[src/rtl/rgb2raw_pkg.sv]
// rgb2raw_pkg: shared types and default frame geometry for the RGB-to-Bayer re-mosaic path.
package rgb2raw_pkg;
  typedef enum logic [1:0] {RGGB, GRBG, GBRG, BGGR} bayer_phase_t;
  typedef enum logic {IDLE, IN_LINE} line_state_t;
  localparam int DEF_LINE_PIXELS = 1280;
  localparam int DEF_FRAME_LINES = 720;
endpackage

[src/rtl/rgb2raw_bayer_mosaic_delay_rg.sv]
// delay_rg: W-bit shift register of depth D (D >= 1) with synchronous active-low clear.
module delay_rg #(
  parameter int W = 1,
  parameter int D = 1
) (
  input  logic         clk,
  input  logic         reset_n,
  input  logic [W-1:0] d,
  output logic [W-1:0] q
);
  logic [W-1:0] sr_q [D];
  always_ff @(posedge clk) begin
    sr_q[0] <= !reset_n ? '0 : d;
    for (int i = 1; i < D; i++) sr_q[i] <= !reset_n ? '0 : sr_q[i-1];
  end
  assign q = sr_q[D-1];
endmodule

[src/rtl/rgb2raw_bayer_mosaic.sv]
// rgb2raw_bayer_mosaic: keeps the CFA-selected colour of each RGB pixel to form a Bayer RAW stream.
// Define RGB2RAW_PIPELINE_EN to register inputs before colour select (latency 2 instead of 1).
module rgb2raw_bayer_mosaic
  import rgb2raw_pkg::*;
#(
  parameter int         DATA_WIDTH  = 8,
  parameter int         LINE_PIXELS = DEF_LINE_PIXELS,
  parameter int         FRAME_LINES = DEF_FRAME_LINES,
  parameter logic [1:0] BAYER_PHASE = 2'd0
) (
  input  logic                  clk,
  input  logic                  reset_n,
  input  logic [DATA_WIDTH-1:0] r_data,
  input  logic [DATA_WIDTH-1:0] g_data,
  input  logic [DATA_WIDTH-1:0] b_data,
  input  logic                  data_i_valid,
  input  logic                  sop_i,
  input  logic                  eop_i,
  output logic [DATA_WIDTH-1:0] raw_data,
  output logic                  raw_valid,
  output logic                  raw_sop,
  output logic                  raw_eop,
  output logic                  line_err,
  output logic                  frame_done
);
  localparam int CW = $clog2(LINE_PIXELS) + 1;
  localparam int RW = FRAME_LINES > 1 ? $clog2(FRAME_LINES) : 1;
  logic s_valid, s_sop, s_eop;
  logic [DATA_WIDTH-1:0] s_r, s_g, s_b;
`ifdef RGB2RAW_PIPELINE_EN
  logic [3*DATA_WIDTH-1:0] rgb_q, rgb_d;
  assign rgb_d = {r_data, g_data, b_data};
  always_ff @(posedge clk) rgb_q <= !reset_n ? '0 : rgb_d;
  assign {s_r, s_g, s_b} = rgb_q;
  delay_rg #(.W(3), .D(1)) u_in_dly (
    .clk     (clk),
    .reset_n (reset_n),
    .d       ({data_i_valid, sop_i, eop_i}),
    .q       ({s_valid, s_sop, s_eop})
  );
`else
  assign {s_valid, s_sop, s_eop} = {data_i_valid, sop_i, eop_i};
  assign {s_r, s_g, s_b} = {r_data, g_data, b_data};
`endif
  line_state_t state_q, state_d;
  logic [CW-1:0] col_q, col_d, col_cur;
  logic [RW-1:0] row_q, row_d;
  logic [DATA_WIDTH-1:0] raw_data_q, raw_data_d;
  logic line_err_q, line_err_d, frame_done_q, frame_done_d;
  logic emit, last_row, rp, cp;
  // col_cur is the column of the pixel in this cycle; it sticks at LINE_PIXELS once overrun
  always_comb begin
    emit         = s_valid && (s_sop || state_q == IN_LINE);
    last_row     = row_q == RW'(FRAME_LINES - 1);
    col_cur      = s_sop ? '0 : (col_q == CW'(LINE_PIXELS) ? col_q : col_q + CW'(1));
    col_d        = emit ? col_cur : col_q;
    row_d        = (emit && s_eop) ? (last_row ? '0 : row_q + RW'(1)) : row_q;
    state_d      = emit ? (s_eop ? IDLE : IN_LINE) : state_q;
    rp           = row_q[0] ^ BAYER_PHASE[1];
    cp           = col_cur[0] ^ BAYER_PHASE[0];
    raw_data_d   = !emit ? raw_data_q : (rp != cp) ? s_g : (rp ? s_b : s_r);
    line_err_d   = s_valid && (!emit || (s_sop && state_q == IN_LINE) ||
                   (s_eop && col_cur != CW'(LINE_PIXELS - 1)));
    frame_done_d = emit && s_eop && last_row;
  end
  always_ff @(posedge clk) begin
    if (!reset_n) begin
      state_q      <= IDLE;
      col_q        <= '0;
      row_q        <= '0;
      raw_data_q   <= '0;
      line_err_q   <= 1'b0;
      frame_done_q <= 1'b0;
    end else begin
      state_q      <= state_d;
      col_q        <= col_d;
      row_q        <= row_d;
      raw_data_q   <= raw_data_d;
      line_err_q   <= line_err_d;
      frame_done_q <= frame_done_d;
    end
  end
  delay_rg #(.W(3), .D(1)) u_out_dly (
    .clk     (clk),
    .reset_n (reset_n),
    .d       ({emit, emit && s_sop, emit && s_eop}),
    .q       ({raw_valid, raw_sop, raw_eop})
  );
  assign raw_data   = raw_data_q;
  assign line_err   = line_err_q;
  assign frame_done = frame_done_q;
endmodule

[config.mk]
export PLATFORM = asap7
export DESIGN_NAME = rgb2raw_bayer_mosaic
export DESIGN_NICKNAME = d
export VERILOG_FILES = /design/src/rtl/rgb2raw_pkg.sv /design/src/rtl/rgb2raw_bayer_mosaic_delay_rg.sv /design/src/rtl/rgb2raw_bayer_mosaic.sv
export SDC_FILE = /design/constraint.sdc
export NUM_CORES = 1
export LEC_CHECK = 0
export ABC_AREA = 1
export BUFFER_PORTS_ARGS = -buffer_cell BUFx2_ASAP7_75t_R
export CORE_MARGIN = 1
export CORE_UTILIZATION = 29
export CORNER = BC
export CTS_CLUSTER_SIZE = 25
export DETAILED_ROUTE_END_ITERATION = 8
export PLACE_DENSITY = 0.53
export SLEW_MARGIN = 20
export SYNTH_ARGS = -nofsm -noshare
export SYNTH_HDL_FRONTEND = slang
export SYNTH_SLANG_ARGS = --single-unit
[constraint.sdc]
# times in ps, capacitances in fF
create_clock -name clk -period 370 [get_ports clk]
set_clock_uncertainty 15 [all_clocks]
set_input_delay 0 -clock clk [delete_from_list [all_inputs] [get_ports clk]]
set_output_delay 0 -clock clk [all_outputs]
set_load 2 [all_outputs]
* Yosys cells after proc, flatten, opt, wreduce, memory -nomap -nowiden
Memories as Yosys holds them, arrays and structs flattened.
Cells that the tools add are included.
Widths: inputs -> output; s select.
** Operators by class
- Add/sub/neg operators :: 2
- Multiply operators :: 0
- Div/mod/pow operators :: 0
- Order comparisons :: 0
- Eq/ne operators :: 4
- Shifts and indexed selects :: 0
- Muxes and demuxes :: 7
- Bitwise gates (word level) :: 0
- Reductions and logical operators :: 11
** Operator list (count)
- $mux 12 :: 2
- $mux 8 :: 2
- $add 12x1->12 const B :: 1
- $eq 12x11->1 const B :: 1
- $ne 12x11->1 const B :: 1
- $add 10x1->10 const B :: 1
- $eq 10x10->1 const B :: 1
- $mux 10 :: 1
- $logic_and 1x1->1 :: 7
- $logic_or 1x1->1 :: 3
- $mux 3 :: 1
- $logic_not 1->1 :: 1
- $mux 1 :: 1
- $ne 1x1->1 :: 1
** Storage, ports and cells
- Register bits :: 33
- Bits in latches :: 0
- Memory bits (writable) :: 3
- Bits in read-only memories :: 0
- Input bits :: 29
- Output and inout bits :: 13
- Word-level logic and storage cells :: 31
- Memories :: 1
** Memories
- u_out_dly.sr_q :: depth 1, bits a word 3, rd ports 1, clocked after Yosys merged registers in 0, write ports 1, RTL line rgb2raw_bayer_mosaic_delay_rg.sv:11 : logic [W-1:0] sr_q [D];

* Longest topological paths before layout
Gate-level depths: netlist of the first run.
- Depth in word-level cells :: 7
- Mapped depth :: 10
- Depth with buffers taken out :: 10

* By module
From an unflattened synthesis of the first run, not the netlist that was laid out.
** Second synthesis, totals
- Cells, all modules :: 255
- Area, all modules :: 30.705 µm²
** By module, submodules not included
- rgb2raw_bayer_mosaic :: instances 1, cells an instance 246, area each 29.437 µm², sequential area each 9.623 µm²
- delay_rg :: instances 1, cells an instance 9, area each 1.268 µm², sequential area each 0.875 µm²

* Worst setup path after synthesis of the first run
OpenSTA, ideal clock, no wires.
- Path kind :: reg2reg
- Start :: reg col_q[0]
- End :: reg raw_data_q[0] (netlist: raw_data[0])
- Library setup time :: 14.8 ps
- Data arrival time :: 170.1 ps
- Data required time :: 340.2 ps
- Path slack :: 170.1 ps
- Cell stages (with the launch flop) :: 9
- Buffers on the path :: 0
- Period minus slack after synthesis :: 199.9 ps
- Cell sequence :: DFFHQNx1 AND2x4 NAND3x1 NOR2x1 AOI21x1 NOR2x2 NOR2x2 NAND2x1 AOI21x1
** Between the ends
- Cells in the longest elaborated chain, start to end :: 5
- Elaborated cells between the ends (all ways) :: 6
- Those cells by class :: 1 x add/sub; 2 x eq/ne; 3 x mux
** Ends and longest elaborated chain
- from (decl) :: RTL line rgb2raw_bayer_mosaic.sv:46 : logic [CW-1:0] col_q, col_d, col_cur;
- from (signal assigned) :: RTL line rgb2raw_bayer_mosaic.sv:76 : col_q <= col_d;
- $add 12x1->12 / $eq 12x11->1 (equally long branches) :: RTL line rgb2raw_bayer_mosaic.sv:55 : col_cur = s_sop ? '0 : (col_q == CW'(LINE_PIXELS) ? col_q : col_q + CW'(1));
- $mux 12 (*) (2 in a row) :: RTL line rgb2raw_bayer_mosaic.sv:55
- $ne 1x1->1 (*) :: RTL line rgb2raw_bayer_mosaic.sv:61 : raw_data_d = !emit ? raw_data_q : (rp != cp) ? s_g : (rp ? s_b : s_r);
- $mux 8 (*) :: RTL line rgb2raw_bayer_mosaic.sv:61
- to (signal assigned) :: RTL line rgb2raw_bayer_mosaic.sv:78 : raw_data_q <= raw_data_d;
- to (decl) :: RTL line rgb2raw_bayer_mosaic.sv:48 : logic [DATA_WIDTH-1:0] raw_data_q, raw_data_d;
Mark *: on every way between the ends. The rest lies on a longest branch, timed or not.
A chain may end at the register's enable or synchronous reset.

* Worst setup path after layout of the first run
- Start :: reg col_q[0]
- End :: reg raw_data_q[3] (netlist: raw_data[3])
Same word-level chain as after synthesis.

==> impl_results.html, run 1 <==
<table>
<tr><th>Metric</th><th>Value</th></tr>
<tr><th colspan="2">Synthesis</th></tr>
<tr><td>Largest area contributor in the synthesized netlist</td><td>DFFHQNx1</td></tr>
<tr><td>Sequential fraction of the synthesis area</td><td>34.63%</td></tr>
<tr><td>FFs w/ async S/R, synth</td><td>0%</td></tr>
<tr><td>Proportion of netlist area held by the largest area contributor</td><td>34.63%</td></tr>
<tr><td>Seq cells post-synth</td><td>36</td></tr>
<tr><td>Mapped Cells</td><td>250</td></tr>
<tr><td>Leading register cell type out of synthesis</td><td>DFFHQNx1</td></tr>
<tr><td>Syn Area/Cell</td><td>0.1212 um2</td></tr>
<tr><td>Yosys synthesis warning count</td><td>1</td></tr>
<tr><td>Largest cells by area after synthesis</td><td>DFFHQNx1 (35%), AOI21x1 (8.5%), NAND2x1 (8.4%)</td></tr>
<tr><td>Number of distinct library cells after synthesis</td><td>27</td></tr>
<tr><td>Nets in the synthesized netlist</td><td>279</td></tr>
<tr><td>Total standard cell area after synthesis</td><td>30.31 um2</td></tr>
<tr><th colspan="2">Die</th></tr>
<tr><td>Die Outline Area</td><td>149.4 um2</td></tr>
<tr><td>Starting Density</td><td>29.89%</td></tr>
<tr><td>Die extent in y</td><td>12.22 um</td></tr>
<tr><td>Number of core rows</td><td>37</td></tr>
<tr><td>Core area</td><td>101.4 um2</td></tr>
<tr><td>Width of the die</td><td>12.22 um</td></tr>
<tr><td>Top-level port count</td><td>42</td></tr>
<tr><th colspan="2">STA</th></tr>
<tr><td>Hold Vio Cnt, Final</td><td>0</td></tr>
<tr><td>Count of final max-slew check failures</td><td>0</td></tr>
<tr><td>Post-route clock period utilization</td><td>71.32%</td></tr>
<tr><td>Final TNS setup</td><td>0 ps</td></tr>
<tr><td>Worst slew margin</td><td>67.83%</td></tr>
<tr><td>Unrepaired setup endpoints after global routing</td><td>false</td></tr>
<tr><td>Worst-Margin Slew</td><td>103.0 ps</td></tr>
<tr><td>FMAX</td><td>3.790 GHz</td></tr>
<tr><td>Final min period</td><td>263.9 ps</td></tr>
<tr><td>Setup Viol. Count Final</td><td>0</td></tr>
<tr><th colspan="2">Power</th></tr>
<tr><td>Post-layout total power</td><td>0.3455 mW</td></tr>
<tr><td>Leak Pwr</td><td>23.42 nW</td></tr>
<tr><td>Cell Pwr Density</td><td>8198 nW/um2</td></tr>
<tr><td>Worst supply voltage drop on vdd</td><td>2185 uV</td></tr>
<tr><th colspan="2">Worst setup path</th></tr>
<tr><td>Kind of capture point of the worst setup path</td><td>register</td></tr>
<tr><td>Slowest-stage cell, CP</td><td>DFFHQNx1</td></tr>
<tr><td>Req. time, crit path</td><td>387 ps</td></tr>
<tr><td>Largest stage delay on the critical path</td><td>51 ps</td></tr>
<tr><td>Most frequent cell on the critical path</td><td>BUFx2</td></tr>
<tr><td>Max Fanout on Critical Path</td><td>9</td></tr>
<tr><td>Data arrival time of the worst path</td><td>281 ps</td></tr>
<tr><td>R2R Path Start</td><td>col_q[0]</td></tr>
<tr><td>R2r worst-path depth</td><td>12</td></tr>
<tr><td>Worst Setup Start Kind</td><td>register</td></tr>
<tr><td>Endpoint of the worst register-to-register path</td><td>raw_data[3]</td></tr>
<tr><td>Worst setup path category</td><td>register to register</td></tr>
<tr><td>Cell breakdown of the critical path</td><td>AND2x4 &gt; NAND3x1 &gt; NOR2x1 &gt; AOI21x1 &gt; NOR2x2 &gt; NOR2x2 &gt; NAND2x1 &gt; BUFx2 &gt; AOI21x1 &gt; BUFx2 &gt; BUFx2 &gt; BUFx2</td></tr>
<tr><td>Setup slack of the worst register-to-register path</td><td>106 ps</td></tr>
<tr><th colspan="2">Routing</th></tr>
<tr><td>Number of iterations in the first detailed-routing pass</td><td>4</td></tr>
<tr><td>Detailed router's first-iteration violation count</td><td>46</td></tr>
<tr><td>Routed Wire Length</td><td>667 um</td></tr>
<tr><td>DRC violations left</td><td>0</td></tr>
<tr><td>DR vias/cell</td><td>5.488</td></tr>
<tr><td>Routed via count</td><td>2497</td></tr>
<tr><td>Antenna Nets Post-Route</td><td>0</td></tr>
<tr><td>Wire length per cell</td><td>1.466 um</td></tr>
<tr><th colspan="2">Status</th></tr>
<tr><td>Outcome</td><td>completed</td></tr>
<tr><th colspan="2">Hold path</th></tr>
<tr><td>WHS Path Cells</td><td>4</td></tr>
<tr><td>Worst hold-check path type</td><td>input port to register</td></tr>
<tr><td>Hold worst-path end</td><td>state_q</td></tr>
<tr><td>Hold wc startpoint</td><td>reset_n</td></tr>
<tr><th colspan="2">Global routing</th></tr>
<tr><td>Routing usage on M2</td><td>12.11%</td></tr>
<tr><td>Wire length of the first global-routing pass</td><td>1130 um</td></tr>
<tr><td>GRT M3 Usage</td><td>11.82%</td></tr>
<tr><td>M4 layer usage reported by global route</td><td>2.860%</td></tr>
<tr><td>Total overflow reported by the global router</td><td>0</td></tr>
<tr><td>GRT busiest layer</td><td>M2</td></tr>
<tr><td>Largest net degree at the start of global routing</td><td>21</td></tr>
<tr><td>Number of global-route vias before repair</td><td>2539</td></tr>
<tr><td>Overall global routing resource usage</td><td>5.790%</td></tr>
<tr><th colspan="2">Clock tree</th></tr>
<tr><td>Number of clock sinks</td><td>36</td></tr>
<tr><td>Clock slew seen by the registers of the worst setup and hold paths</td><td>27 ps</td></tr>
<tr><td>Count of cells resized by post-cts repair</td><td>0</td></tr>
<tr><td>Clock H-tree levels</td><td>2</td></tr>
<tr><td>Number of CTS-inserted buffers</td><td>5</td></tr>
<tr><td>Insertion delay to the later sink of the worst-skew pair</td><td>39 ps</td></tr>
<tr><td>CTS root buffer</td><td>BUFx2</td></tr>
<tr><td>Maximum buffer depth of the clock tree</td><td>2</td></tr>
<tr><td>CTS tree</td><td>built</td></tr>
<tr><th colspan="2">Layout</th></tr>
<tr><td># diodes</td><td>0</td></tr>
<tr><td>Area growth, synth to finish</td><td>39.06%</td></tr>
<tr><td>Most common library cell in the layout ignoring fill and taps</td><td>BUFx2</td></tr>
<tr><td>Proportion of layout cells with a drive suffix above 1</td><td>43.83%</td></tr>
<tr><td>Most used cells in the layout excluding fill and tap cells</td><td>BUFx2 (137), INVx1 (46), DFFHQNx1 (36)</td></tr>
<tr><td>Total number of nets in the final design</td><td>410</td></tr>
<tr><th colspan="2">Placed design</th></tr>
<tr><td>Number of port buffers</td><td>41</td></tr>
<tr><td>Placer Congestion</td><td>0.5448</td></tr>
<tr><td>Placed wire-length estimate after detailed placement</td><td>429.8 um</td></tr>
<tr><th colspan="2">Flow run</th></tr>
<tr><td>Number of maximum-capacitance constraint violations</td><td>0</td></tr>
</table>
==> cells in the mapped netlist, types with 2 or more instances <==
library cell	number
AND2x2	7
AND3x1	12
AND4x1	3
AO21x1	19
AO32x1	2
AOI21x1	22
AOI221x1	8
BUFx2	7
DFFHQNx1	36
INVx1	46
NAND2x1	29
NAND2x2	2
NAND3x1	5
NOR2x1	20
NOR2x2	4
NOR3x1	2
OA211x2	2
OA21x2	9
OAI21x1	6
OR4x1	2
==> metal layers <==
layer	share of wire, %	up-vias	routed length (um)
M4	9.4	16	63
M7	0	-	0
M3	49	100	324
M6	0	0	0
M5	1.9	0	13
M2	40	1302	266
M1	-	1079	-
==> worst max-delay path by stage <==
stage / from / to / slack (ps) / cells after the start
floorplan: col_q[0] / raw_data[0] / 170 / 8
global placement: col_q[1] / raw_data[2] / 156 / 8
detailed placement: state_q / col_q[9] / 154 / 5
CTS: col_q[0] / raw_data[2] / 110 / 12
global route: col_q[0] / raw_data[3] / 98 / 12
finish: col_q[0] / raw_data[3] / 106 / 12
==> cell families after synthesis <==
| logic type | after synthesis | synth area share [%] |
|---|---|---|
| simple gates | 91 | 29.92 |
| buf+inv | 54 | 8.706 |
| flops | 36 | 34.63 |
| compound gates | 68 | 26.21 |
| xor+xnor | 1 | 0.5291 |
==> worst max-delay path: cells and delay by family (launching register included) <==
| kind | cells | cell delay (ps) |
|---|---|---|
| AO/OA/AOI/OAI | 2 | 29 |
| AND/OR/NAND/NOR | 6 | 105 |
| buffers and inverters | 4 | 53 |
| flip-flops | 1 | 51 |
==> stage by stage <==
step	setup slack (ps)	cell area, um2	hold WS, ps	utilization, %	cells
5_1_grt	97.92	42.15	1.068	41.56	455
3_5_place_dp	153.7	34.92	2.482	34.43	358
3_3_place_gp	155.5	34.92	2.454	34.43	358
2_1_floorplan	170.1	30.31	-14.66	-	250
6_report	106.1	42.15	0.9234	41.56	455
4_1_cts	110.1	42.08	0.05115	41.49	454
==> timing repair <==
action                                 4_1_cts  5_1_grt
hold buffers                                89        1
setup buffers                                0        0
setup endpoints to repair                    0        0
endpoints found under the hold margin       31        1
==> state kept, by name (all words and copies together) (netlist names) <==
signal / cells
col_q: 12
line_err: 1
raw_data: 8
frame_done: 1
row_q: 10
state_q: 1
u_out_dly.sr_q: 3
==> final cells by class <==
| class | count | area [um2] |
|---|---|---|
| Fill cell | 500 | 59.27 |
| Multi-Input combinational cell | 160 | 17.18 |
| Sequential cell | 36 | 10.50 |
| Timing Repair Buffer | 132 | 9.637 |
| Tap cell | 74 | 2.158 |
| Inverter | 46 | 2.012 |
| Clock buffer | 7 | 0.6707 |
==> report_power, final <==
| part | internal, mW | leakage [nW] | switching (mW) |
|---|---|---|---|
| clock | 0.0400 | 0.489 | 0.0508 |
| combinational | 0.0471 | 17.1 | 0.0443 |
| sequential | 0.156 | 5.86 | 0.00789 |
Note: power is estimated with default switching activity, not from simulation.
==> run 2, diff against run 1 <==
ABC_AREA = 0   (was 1)
PLACE_DENSITY = 0.54   (was 0.53)
clock period = 230 ps   (was 370 ps; I/O delays follow)
==> impl_results.html, run 2 <==
<table>
<tr><th>Metric</th><th>Value</th></tr>
<tr><th colspan="2">Clock tree</th></tr>
<tr><td>CTS root buffer</td><td>BUFx2 (unchanged)</td></tr>
<tr><td>Maximum buffer depth of the clock tree</td><td>2 (unchanged)</td></tr>
<tr><td>Number of CTS-inserted buffers</td><td>5 (unchanged)</td></tr>
<tr><td>Insertion delay to the later sink of the worst-skew pair</td><td>40 ps (was 39 ps)</td></tr>
<tr><td>CTS tree</td><td>built (unchanged)</td></tr>
<tr><td>Clock slew seen by the registers of the worst setup and hold paths</td><td>28 ps (was 27 ps)</td></tr>
<tr><td>Clock H-tree levels</td><td>2 (unchanged)</td></tr>
<tr><td>Number of clock sinks</td><td>36 (unchanged)</td></tr>
<tr><td>Count of cells resized by post-cts repair</td><td>0 (unchanged)</td></tr>
<tr><th colspan="2">Power</th></tr>
<tr><td>Cell Pwr Density</td><td>13370 nW/um2 (was 8198 nW/um2)</td></tr>
<tr><td>Post-layout total power</td><td>0.5736 mW (was 0.3455 mW)</td></tr>
<tr><td>Leak Pwr</td><td>25.33 nW (was 23.42 nW)</td></tr>
<tr><td>Worst supply voltage drop on vdd</td><td>4781 uV (was 2185 uV)</td></tr>
<tr><th colspan="2">Placed design</th></tr>
<tr><td>Placed wire-length estimate after detailed placement</td><td>483.8 um (was 429.8 um)</td></tr>
<tr><td>Placer Congestion</td><td>0.5194 (was 0.5448)</td></tr>
<tr><td>Placed insts</td><td>363 (was 358)</td></tr>
<tr><td>Number of port buffers</td><td>41 (unchanged)</td></tr>
<tr><th colspan="2">Routing</th></tr>
<tr><td>DR vias/cell</td><td>6.331 (was 5.488)</td></tr>
<tr><td>Number of iterations in the first detailed-routing pass</td><td>4 (unchanged)</td></tr>
<tr><td>Wire length on M3</td><td>356 um (was 324 um)</td></tr>
<tr><td>Routed Wire Length</td><td>716 um (was 667 um)</td></tr>
<tr><td>Routed length on M4</td><td>56 um (was 63 um)</td></tr>
<tr><td>DRC violations left</td><td>0 (unchanged)</td></tr>
<tr><td>Wire length per cell</td><td>1.624 um (was 1.466 um)</td></tr>
<tr><td>M2 Routed Length</td><td>283 um (was 266 um)</td></tr>
<tr><td>Routed via count</td><td>2792 (was 2497)</td></tr>
<tr><td>Antenna Nets Post-Route</td><td>0 (unchanged)</td></tr>
<tr><td>Detailed router's first-iteration violation count</td><td>80 (was 46)</td></tr>
<tr><th colspan="2">Synthesis</th></tr>
<tr><td>Largest area contributor in the synthesized netlist</td><td>DFFHQNx1 (unchanged)</td></tr>
<tr><td>Sequential fraction of the synthesis area</td><td>32.92% (was 34.63%)</td></tr>
<tr><td>Largest cells by area after synthesis</td><td>DFFHQNx1 (33%), AND3x1 (9.6%), OA31x2 (6.2%) (was DFFHQNx1 (35%), AOI21x1 (8.5%), NAND2x1 (8.4%))</td></tr>
<tr><td>FFs w/ async S/R, synth</td><td>0% (unchanged)</td></tr>
<tr><td>Syn Area/Cell</td><td>0.1275 um2 (was 0.1212 um2)</td></tr>
<tr><td>Compound-cell area share of the yosys netlist</td><td>27.34% (was 26.21%)</td></tr>
<tr><td>Yosys synthesis warning count</td><td>1 (unchanged)</td></tr>
<tr><td>Post-synthesis xor/xnor area fraction</td><td>3.567% (was 0.5291%)</td></tr>
<tr><td>Total standard cell area after synthesis</td><td>31.89 um2 (was 30.31 um2)</td></tr>
<tr><td>Leading register cell type out of synthesis</td><td>DFFHQNx1 (unchanged)</td></tr>
<tr><td>Top post-synthesis cells by count</td><td>DFFHQNx1 (36), AND3x1 (35), INVx1 (33), AND2x2 (15), AO21x1 (14) (was INVx1 (46), DFFHQNx1 (36), NAND2x1 (29), AOI21x1 (22), NOR2x1 (20))</td></tr>
<tr><td>Seq cells post-synth</td><td>36 (unchanged)</td></tr>
<tr><td>Main combinational cell family by area after synthesis</td><td>simple AND/OR/NAND/NOR gates (unchanged)</td></tr>
<tr><td>Most numerous cell in the Yosys netlist</td><td>DFFHQNx1 (was INVx1)</td></tr>
<tr><td>Mapped Cells</td><td>250 (unchanged)</td></tr>
<tr><td>Number of distinct library cells after synthesis</td><td>32 (was 27)</td></tr>
<tr><td>Synthesized-area fraction occupied by adder cells</td><td>0% (unchanged)</td></tr>
<tr><td>Proportion of netlist area held by the largest area contributor</td><td>32.92% (was 34.63%)</td></tr>
<tr><td>Nets in the synthesized netlist</td><td>279 (unchanged)</td></tr>
<tr><td>Simple logic cell fraction of the synthesized area</td><td>28.40% (was 29.92%)</td></tr>
<tr><th colspan="2">Global routing</th></tr>
<tr><td>Number of global-route vias before repair</td><td>2711 (was 2539)</td></tr>
<tr><td>Wire length of the first global-routing pass</td><td>1175 um (was 1130 um)</td></tr>
<tr><td>Overall global routing resource usage</td><td>5.810% (was 5.790%)</td></tr>
<tr><td>Total overflow reported by the global router</td><td>0 (unchanged)</td></tr>
<tr><td>Largest net degree at the start of global routing</td><td>19 (was 21)</td></tr>
<tr><th colspan="2">Flow run</th></tr>
<tr><td>Number of maximum-capacitance constraint violations</td><td>0 (unchanged)</td></tr>
<tr><th colspan="2">Layout</th></tr>
<tr><td>Proportion of layout cells with a drive suffix above 1</td><td>49.86% (was 43.83%)</td></tr>
<tr><td>Filler Cell Count</td><td>561 (was 500)</td></tr>
<tr><td>Non-filler instance count after layout</td><td>441 (was 455)</td></tr>
<tr><td>Most used cells in the layout excluding fill and tap cells</td><td>BUFx2 (115), DFFHQNx1 (36), AND3x1 (35) (was BUFx2 (137), INVx1 (46), DFFHQNx1 (36))</td></tr>
<tr><td>Most common library cell in the layout ignoring fill and taps</td><td>BUFx2 (unchanged)</td></tr>
<tr><td>Core Util, Final</td><td>40.11% (was 41.56%)</td></tr>
<tr><td>Total number of nets in the final design</td><td>393 (was 410)</td></tr>
<tr><td>Area growth, synth to finish</td><td>34.52% (was 39.06%)</td></tr>
<tr><td># diodes</td><td>0 (unchanged)</td></tr>
<tr><td>Flip-flop count of the largest register, all copies and words added</td><td>12 (unchanged)</td></tr>
<tr><td>Top register by number of flip-flops</td><td>col_q (unchanged)</td></tr>
<tr><th colspan="2">Die</th></tr>
<tr><td>Core area</td><td>106.9 um2 (was 101.4 um2)</td></tr>
<tr><td>Width of the die</td><td>12.49 um (was 12.22 um)</td></tr>
<tr><td>Top-level port count</td><td>42 (unchanged)</td></tr>
<tr><td>Die Outline Area</td><td>155.9 um2 (was 149.4 um2)</td></tr>
<tr><td>Number of core rows</td><td>38 (was 37)</td></tr>
<tr><td>Die extent in y</td><td>12.49 um (was 12.22 um)</td></tr>
<tr><td>Starting Density</td><td>29.82% (was 29.89%)</td></tr>
<tr><th colspan="2">STA</th></tr>
<tr><td>Post-route clock period utilization</td><td>96.89% (was 71.32%)</td></tr>
<tr><td>Hold slack</td><td>0.3254 ps (was 0.9234 ps)</td></tr>
<tr><td>Hold Vio Cnt, Final</td><td>0 (unchanged)</td></tr>
<tr><td>Unrepaired setup endpoints after global routing</td><td>false (unchanged)</td></tr>
<tr><td>Worst-Margin Slew</td><td>73.56 ps (was 103.0 ps)</td></tr>
<tr><td>Final min period</td><td>222.9 ps (was 263.9 ps)</td></tr>
<tr><td>FMAX</td><td>4.487 GHz (was 3.790 GHz)</td></tr>
<tr><td>Count of final max-slew check failures</td><td>0 (unchanged)</td></tr>
<tr><td>Worst slew margin</td><td>77.01% (was 67.83%)</td></tr>
<tr><td>Final TNS setup</td><td>0 ps (unchanged)</td></tr>
<tr><td>Setup Viol. Count Final</td><td>0 (unchanged)</td></tr>
<tr><th colspan="2">Worst setup path</th></tr>
<tr><td>R2r worst-path depth</td><td>6 (was 12)</td></tr>
<tr><td>Worst setup path category</td><td>register to register (unchanged)</td></tr>
<tr><td>Max Fanout on Critical Path</td><td>17 (was 9)</td></tr>
<tr><td>Kind of capture point of the worst setup path</td><td>register (unchanged)</td></tr>
<tr><td>Data arrival time of the worst path</td><td>240 ps (was 281 ps)</td></tr>
<tr><td>Req. time, crit path</td><td>248 ps (was 387 ps)</td></tr>
<tr><td>Worst Setup Start Kind</td><td>register (unchanged)</td></tr>
<tr><th colspan="2">Hold path</th></tr>
<tr><td>WHS Path Cells</td><td>5 (was 4)</td></tr>
<tr><td>Worst hold-check path type</td><td>input port to register (unchanged)</td></tr>
<tr><th colspan="2">Status</th></tr>
<tr><td>Outcome</td><td>completed (unchanged)</td></tr>
</table>
## run 2: metrics by stage
step / setup slack [ps] / cell area, um2
after detailed placement: 19.24 / 36.84
final: 7.143 / 42.89
after global routing: 1.695 / 42.89
after global placement: 20.62 / 36.84
after floorplan: 22.14 / 31.89
after CTS: 8.240 / 42.81
## run 2: logic make-up after synthesis
group | Yosys count
AOI/OAI and AO/OA | 66
and+or+nand+nor | 95
buffers and inverters | 46
DFF | 36
xor gates and xnor gates | 7
## run 2: repair_timing
action                                  in CTS  in global routing
endpoints found under the setup margin       0                  3
hold buffers                                69                  0
endpoints found under the hold margin       36                  0
setup buffers                                0                  1
## run 2: area by class of cell
type                       count  area, um2  area share (%)
clock buffer                   7     0.8311           1.937
clock inverter                 1     0.1021          0.2379
inverter                      33      1.443           3.365
multi-input combinational    168      18.91           44.09
sequential                    36      10.50           24.47
tap                           76      2.216           5.167
timing repair buffer         120      8.894           20.73
## run 2: critical path: stages (launching register included)
cell	delay, ps
DFFHQNx1	49
INVx1	17
AND4x1	31
AO31x2	32
AO221x1	32
OA31x2	22
BUFx2	12
## run 2: power by group
part / switching, mW / internal [mW] / leakage (nW)
logic: 0.0609 / 0.0770 / 18.7
clock network: 0.0891 / 0.0922 / 0.756
registers: 0.00705 / 0.247 / 5.88
total: 0.157 / 0.417 / 25.3
## run 2: worst paths after layout
| check | startpoint | slack, ps | end |
|---|---|---|---|
| min | sop_i | 0.3 | col_q[2] |
| max | col_q[8] | 7 | raw_data[0] |
| min reg2reg | row_q[3] | 32 | row_q[3] |
| max reg2reg | col_q[8] | 7 | raw_data[0] |
## run 2: layer usage
layer	vias up	global-route usage (%)	part of all wire [%]
M1	1128	-	-
M2	1490	12.32	40
M3	146	12.49	50
M4	28	1.911	7.8
M5	0	1.354	2.8
M6	0	0	0
M7	-	0	0
==> run 3, diff against run 2 <==
PLACE_DENSITY = 0.53   (was 0.54)
clock period = 217 ps   (was 230 ps; I/O delays follow)
==> impl_results.html, run 3 (synthesis results as in run 2) <==
<table>
<tr><th>Metric</th><th>Value</th></tr>
<tr><th colspan="2">Worst setup path</th></tr>
<tr><td>Max Fanout on Critical Path</td><td>17 (unchanged)</td></tr>
<tr><td>Worst setup path category</td><td>register to register (unchanged)</td></tr>
<tr><td>R2R Path Start</td><td>col_q[10] (was col_q[8])</td></tr>
<tr><td>Cell breakdown of the critical path</td><td>INVx1 &gt; AND4x1 &gt; AO31x2 &gt; AO221x1 &gt; OA31x2 &gt; BUFx2 (unchanged)</td></tr>
<tr><td>Slowest-stage cell, CP</td><td>DFFHQNx1 (unchanged)</td></tr>
<tr><td>Worst Setup Start Kind</td><td>register (unchanged)</td></tr>
<tr><td>Family with the most delay on the worst path</td><td>compound AO/OA/AOI/OAI gates (unchanged)</td></tr>
<tr><td>Largest stage delay on the critical path</td><td>42 ps (was 49 ps)</td></tr>
<tr><td>Req. time, crit path</td><td>234 ps (was 248 ps)</td></tr>
<tr><td>Setup slack of the worst register-to-register path</td><td>6 ps (was 7 ps)</td></tr>
<tr><td>Endpoint of the worst register-to-register path</td><td>raw_data[2] (was raw_data[0])</td></tr>
<tr><td>Data arrival time of the worst path</td><td>228 ps (was 240 ps)</td></tr>
<tr><td>Number of buffers and inverters on the critical path</td><td>2 (unchanged)</td></tr>
<tr><td>Kind of capture point of the worst setup path</td><td>register (unchanged)</td></tr>
<tr><td>R2r worst-path depth</td><td>6 (unchanged)</td></tr>
<tr><th colspan="2">Placed design</th></tr>
<tr><td>Placer Congestion</td><td>0.5063 (was 0.5194)</td></tr>
<tr><td>Number of port buffers</td><td>41 (unchanged)</td></tr>
<tr><td>Placed insts</td><td>370 (was 363)</td></tr>
<tr><td>Placed wire-length estimate after detailed placement</td><td>492.2 um (was 483.8 um)</td></tr>
<tr><td>Worst setup timing slack at the placement stage</td><td>10.24 ps (was 19.24 ps)</td></tr>
<tr><td>Cell area after placement</td><td>37.46 um2 (was 36.84 um2)</td></tr>
<tr><th colspan="2">Power</th></tr>
<tr><td>Worst supply voltage drop on vdd</td><td>4094 uV (was 4781 uV)</td></tr>
<tr><td>Sequential share of power</td><td>44.0% (was 44.4%)</td></tr>
<tr><td>Int Pwr</td><td>0.4423 mW (was 0.4166 mW)</td></tr>
<tr><td>Fraction of power consumed by combinational cells</td><td>24.1% (was 24.0%)</td></tr>
<tr><td>Net switching share of the total power</td><td>27.64% (was 27.38%)</td></tr>
<tr><td>Post-layout total power</td><td>0.6112 mW (was 0.5736 mW)</td></tr>
<tr><td>Clock share of power</td><td>31.9% (was 31.6%)</td></tr>
<tr><td>Total net switching power</td><td>0.1690 mW (was 0.1570 mW)</td></tr>
<tr><td>Leak Pwr</td><td>26.76 nW (was 25.33 nW)</td></tr>
<tr><td>Cell Pwr Density</td><td>13890 nW/um2 (was 13370 nW/um2)</td></tr>
<tr><th colspan="2">Die</th></tr>
<tr><td>Top-level port count</td><td>42 (unchanged)</td></tr>
<tr><td>Die extent in y</td><td>12.49 um (unchanged)</td></tr>
<tr><td>Number of core rows</td><td>38 (unchanged)</td></tr>
<tr><td>Core area</td><td>106.9 um2 (unchanged)</td></tr>
<tr><td>Starting Density</td><td>29.82% (unchanged)</td></tr>
<tr><td>Die Outline Area</td><td>155.9 um2 (unchanged)</td></tr>
<tr><td>Width of the die</td><td>12.49 um (unchanged)</td></tr>
<tr><th colspan="2">Layout</th></tr>
<tr><td>Most used cells in the layout excluding fill and tap cells</td><td>BUFx2 (123), AND3x1 (35), DFFHQNx1 (35) (was BUFx2 (115), DFFHQNx1 (36), AND3x1 (35))</td></tr>
<tr><td>Area growth, synth to finish</td><td>38.04% (was 34.52%)</td></tr>
<tr><td>Area of the multi-input gates</td><td>18.91 um2 (unchanged)</td></tr>
<tr><td>Proportion of layout cells with a drive suffix above 1</td><td>51.98% (was 49.86%)</td></tr>
<tr><td># diodes</td><td>0 (unchanged)</td></tr>
<tr><td>Non-filler instance count after layout</td><td>455 (was 441)</td></tr>
<tr><td>Most common library cell in the layout ignoring fill and taps</td><td>BUFx2 (unchanged)</td></tr>
<tr><td>Area used by sequential logic in the layout</td><td>10.51 um2 (was 10.50 um2)</td></tr>
<tr><td>Filler Cell Count</td><td>556 (was 561)</td></tr>
<tr><td>Top register by number of flip-flops</td><td>col_q (unchanged)</td></tr>
<tr><td>Core Util, Final</td><td>41.16% (was 40.11%)</td></tr>
<tr><td>Area of all placed cells without fillers</td><td>44.02 um2 (was 42.89 um2)</td></tr>
<tr><td>Flip-flop count of the largest register, all copies and words added</td><td>12 (unchanged)</td></tr>
<tr><td>Total number of nets in the final design</td><td>407 (was 393)</td></tr>
<tr><th colspan="2">STA</th></tr>
<tr><td>Worst-Margin Slew</td><td>85.39 ps (was 73.56 ps)</td></tr>
<tr><td>FMAX</td><td>4.744 GHz (was 4.487 GHz)</td></tr>
<tr><td>Hold Vio Cnt, Final</td><td>0 (unchanged)</td></tr>
<tr><td>Unrepaired setup endpoints after global routing</td><td>false (unchanged)</td></tr>
<tr><td>Setup WS post-layout</td><td>6.197 ps (was 7.143 ps)</td></tr>
<tr><td>Worst slew margin</td><td>73.32% (was 77.01%)</td></tr>
<tr><td>Post-route clock period utilization</td><td>97.14% (was 96.89%)</td></tr>
<tr><td>Setup Viol. Count Final</td><td>0 (unchanged)</td></tr>
<tr><td>Hold slack</td><td>1.620 ps (was 0.3254 ps)</td></tr>
<tr><td>Count of final max-slew check failures</td><td>0 (unchanged)</td></tr>
<tr><td>Final TNS setup</td><td>0 ps (unchanged)</td></tr>
<tr><td>Final min period</td><td>210.8 ps (was 222.9 ps)</td></tr>
<tr><th colspan="2">Routing</th></tr>
<tr><td>Wire length per cell</td><td>1.613 um (was 1.624 um)</td></tr>
<tr><td>Detailed router's first-iteration violation count</td><td>73 (was 80)</td></tr>
<tr><td>Antenna Nets Post-Route</td><td>0 (unchanged)</td></tr>
<tr><td>Routed via count</td><td>2799 (was 2792)</td></tr>
<tr><td>DR vias/cell</td><td>6.152 (was 6.331)</td></tr>
<tr><td>DRC violations left</td><td>0 (unchanged)</td></tr>
<tr><td>Number of iterations in the first detailed-routing pass</td><td>3 (was 4)</td></tr>
<tr><td>Routed Wire Length</td><td>734 um (was 716 um)</td></tr>
<tr><th colspan="2">Global routing</th></tr>
<tr><td>Number of global-route vias before repair</td><td>2699 (was 2711)</td></tr>
<tr><td>Largest net degree at the start of global routing</td><td>18 (was 19)</td></tr>
<tr><td>Overall global routing resource usage</td><td>5.975% (was 5.810%)</td></tr>
<tr><td>Wire length of the first global-routing pass</td><td>1213 um (was 1175 um)</td></tr>
<tr><td>Total overflow reported by the global router</td><td>0 (unchanged)</td></tr>
<tr><th colspan="2">Hold path</th></tr>
<tr><td>Worst hold-check path type</td><td>input port to register (unchanged)</td></tr>
<tr><td>WHS Path Cells</td><td>6 (was 5)</td></tr>
<tr><td>Hold wc startpoint</td><td>eop_i (was sop_i)</td></tr>
<tr><td>Hold worst-path end</td><td>u_out_dly.sr_q[0][0] (was col_q[2])</td></tr>
<tr><th colspan="2">Clock tree</th></tr>
<tr><td>CTS root buffer</td><td>BUFx2 (unchanged)</td></tr>
<tr><td>Number of buffers added for setup after CTS</td><td>0 (unchanged)</td></tr>
<tr><td>Maximum buffer depth of the clock tree</td><td>2 (unchanged)</td></tr>
<tr><td>CTS tree</td><td>built (unchanged)</td></tr>
<tr><td>Clock H-tree levels</td><td>2 (unchanged)</td></tr>
<tr><td>Number of clock sinks</td><td>36 (unchanged)</td></tr>
<tr><td>Clock slew seen by the registers of the worst setup and hold paths</td><td>28 ps (about the same)</td></tr>
<tr><td>Number of CTS-inserted buffers</td><td>5 (unchanged)</td></tr>
<tr><td>Insertion delay to the later sink of the worst-skew pair</td><td>40 ps (about the same)</td></tr>
<tr><th colspan="2">Flow run</th></tr>
<tr><td>Number of maximum-capacitance constraint violations</td><td>0 (unchanged)</td></tr>
<tr><th colspan="2">Status</th></tr>
<tr><td>Outcome</td><td>completed (unchanged)</td></tr>
</table>
run 3: how the worst max path moves through the flow:
stage                     startpoint           to  slack (ps)  cells past startpoint
after floorplan             col_q[0]    col_q[11]           9                      6
after global placement      col_q[2]     line_err          11                      6
after detailed placement    col_q[2]     line_err          10                      5
after CTS                   col_q[4]  raw_data[2]           5                      5
after global routing       col_q[10]  raw_data[2]           1                      6
final                      col_q[10]  raw_data[2]           6                      6
run 3: area by class of cell:
class | instances | area share, %
clock buffer | 7 | 1.888
clock inverter | 1 | 0.2319
inverter | 33 | 3.279
multi-input combinational | 168 | 42.96
sequential | 36 | 23.88
tap | 76 | 5.035
timing repair buffer | 134 | 22.72
run 3: what timing repair did:
item,in CTS,in global routing
hold buffers,77,0
hold endpoints to repair,26,0
endpoints found under the setup margin,0,1
gates resized for setup,0,1
run 3: per-layer routing:
layer / track usage, % / vias up / wire, um
M1: - / 1155 / -
M2: 12.84 / 1499 / 278
M3: 12.98 / 118 / 381
M4: 1.806 / 27 / 54
M5: 1.191 / 0 / 19
M6: 0 / 0 / 0
M7: 0 / - / 0
run 3: worst min-delay path, stage by stage:
cell and delay (ps):
BUFx2 10, BUFx2 12, BUFx2 13, BUFx2 13
AND3x1 10, BUFx2 12
run 3: power groups by stage:
| stage | logic [mW] | clock network, mW | registers (mW) |
|---|---|---|---|
| 2_1_floorplan | 0.0885 | 0 | 0.278 |
| 3_3_place_gp | 0.116 | 0 | 0.279 |
| 3_5_place_dp | 0.116 | 0 | 0.279 |
| 4_1_cts | 0.147 | 0.196 | 0.269 |
| 5_1_grt | 0.154 | 0.204 | 0.270 |
| 6_report | 0.147 | 0.195 | 0.269 |
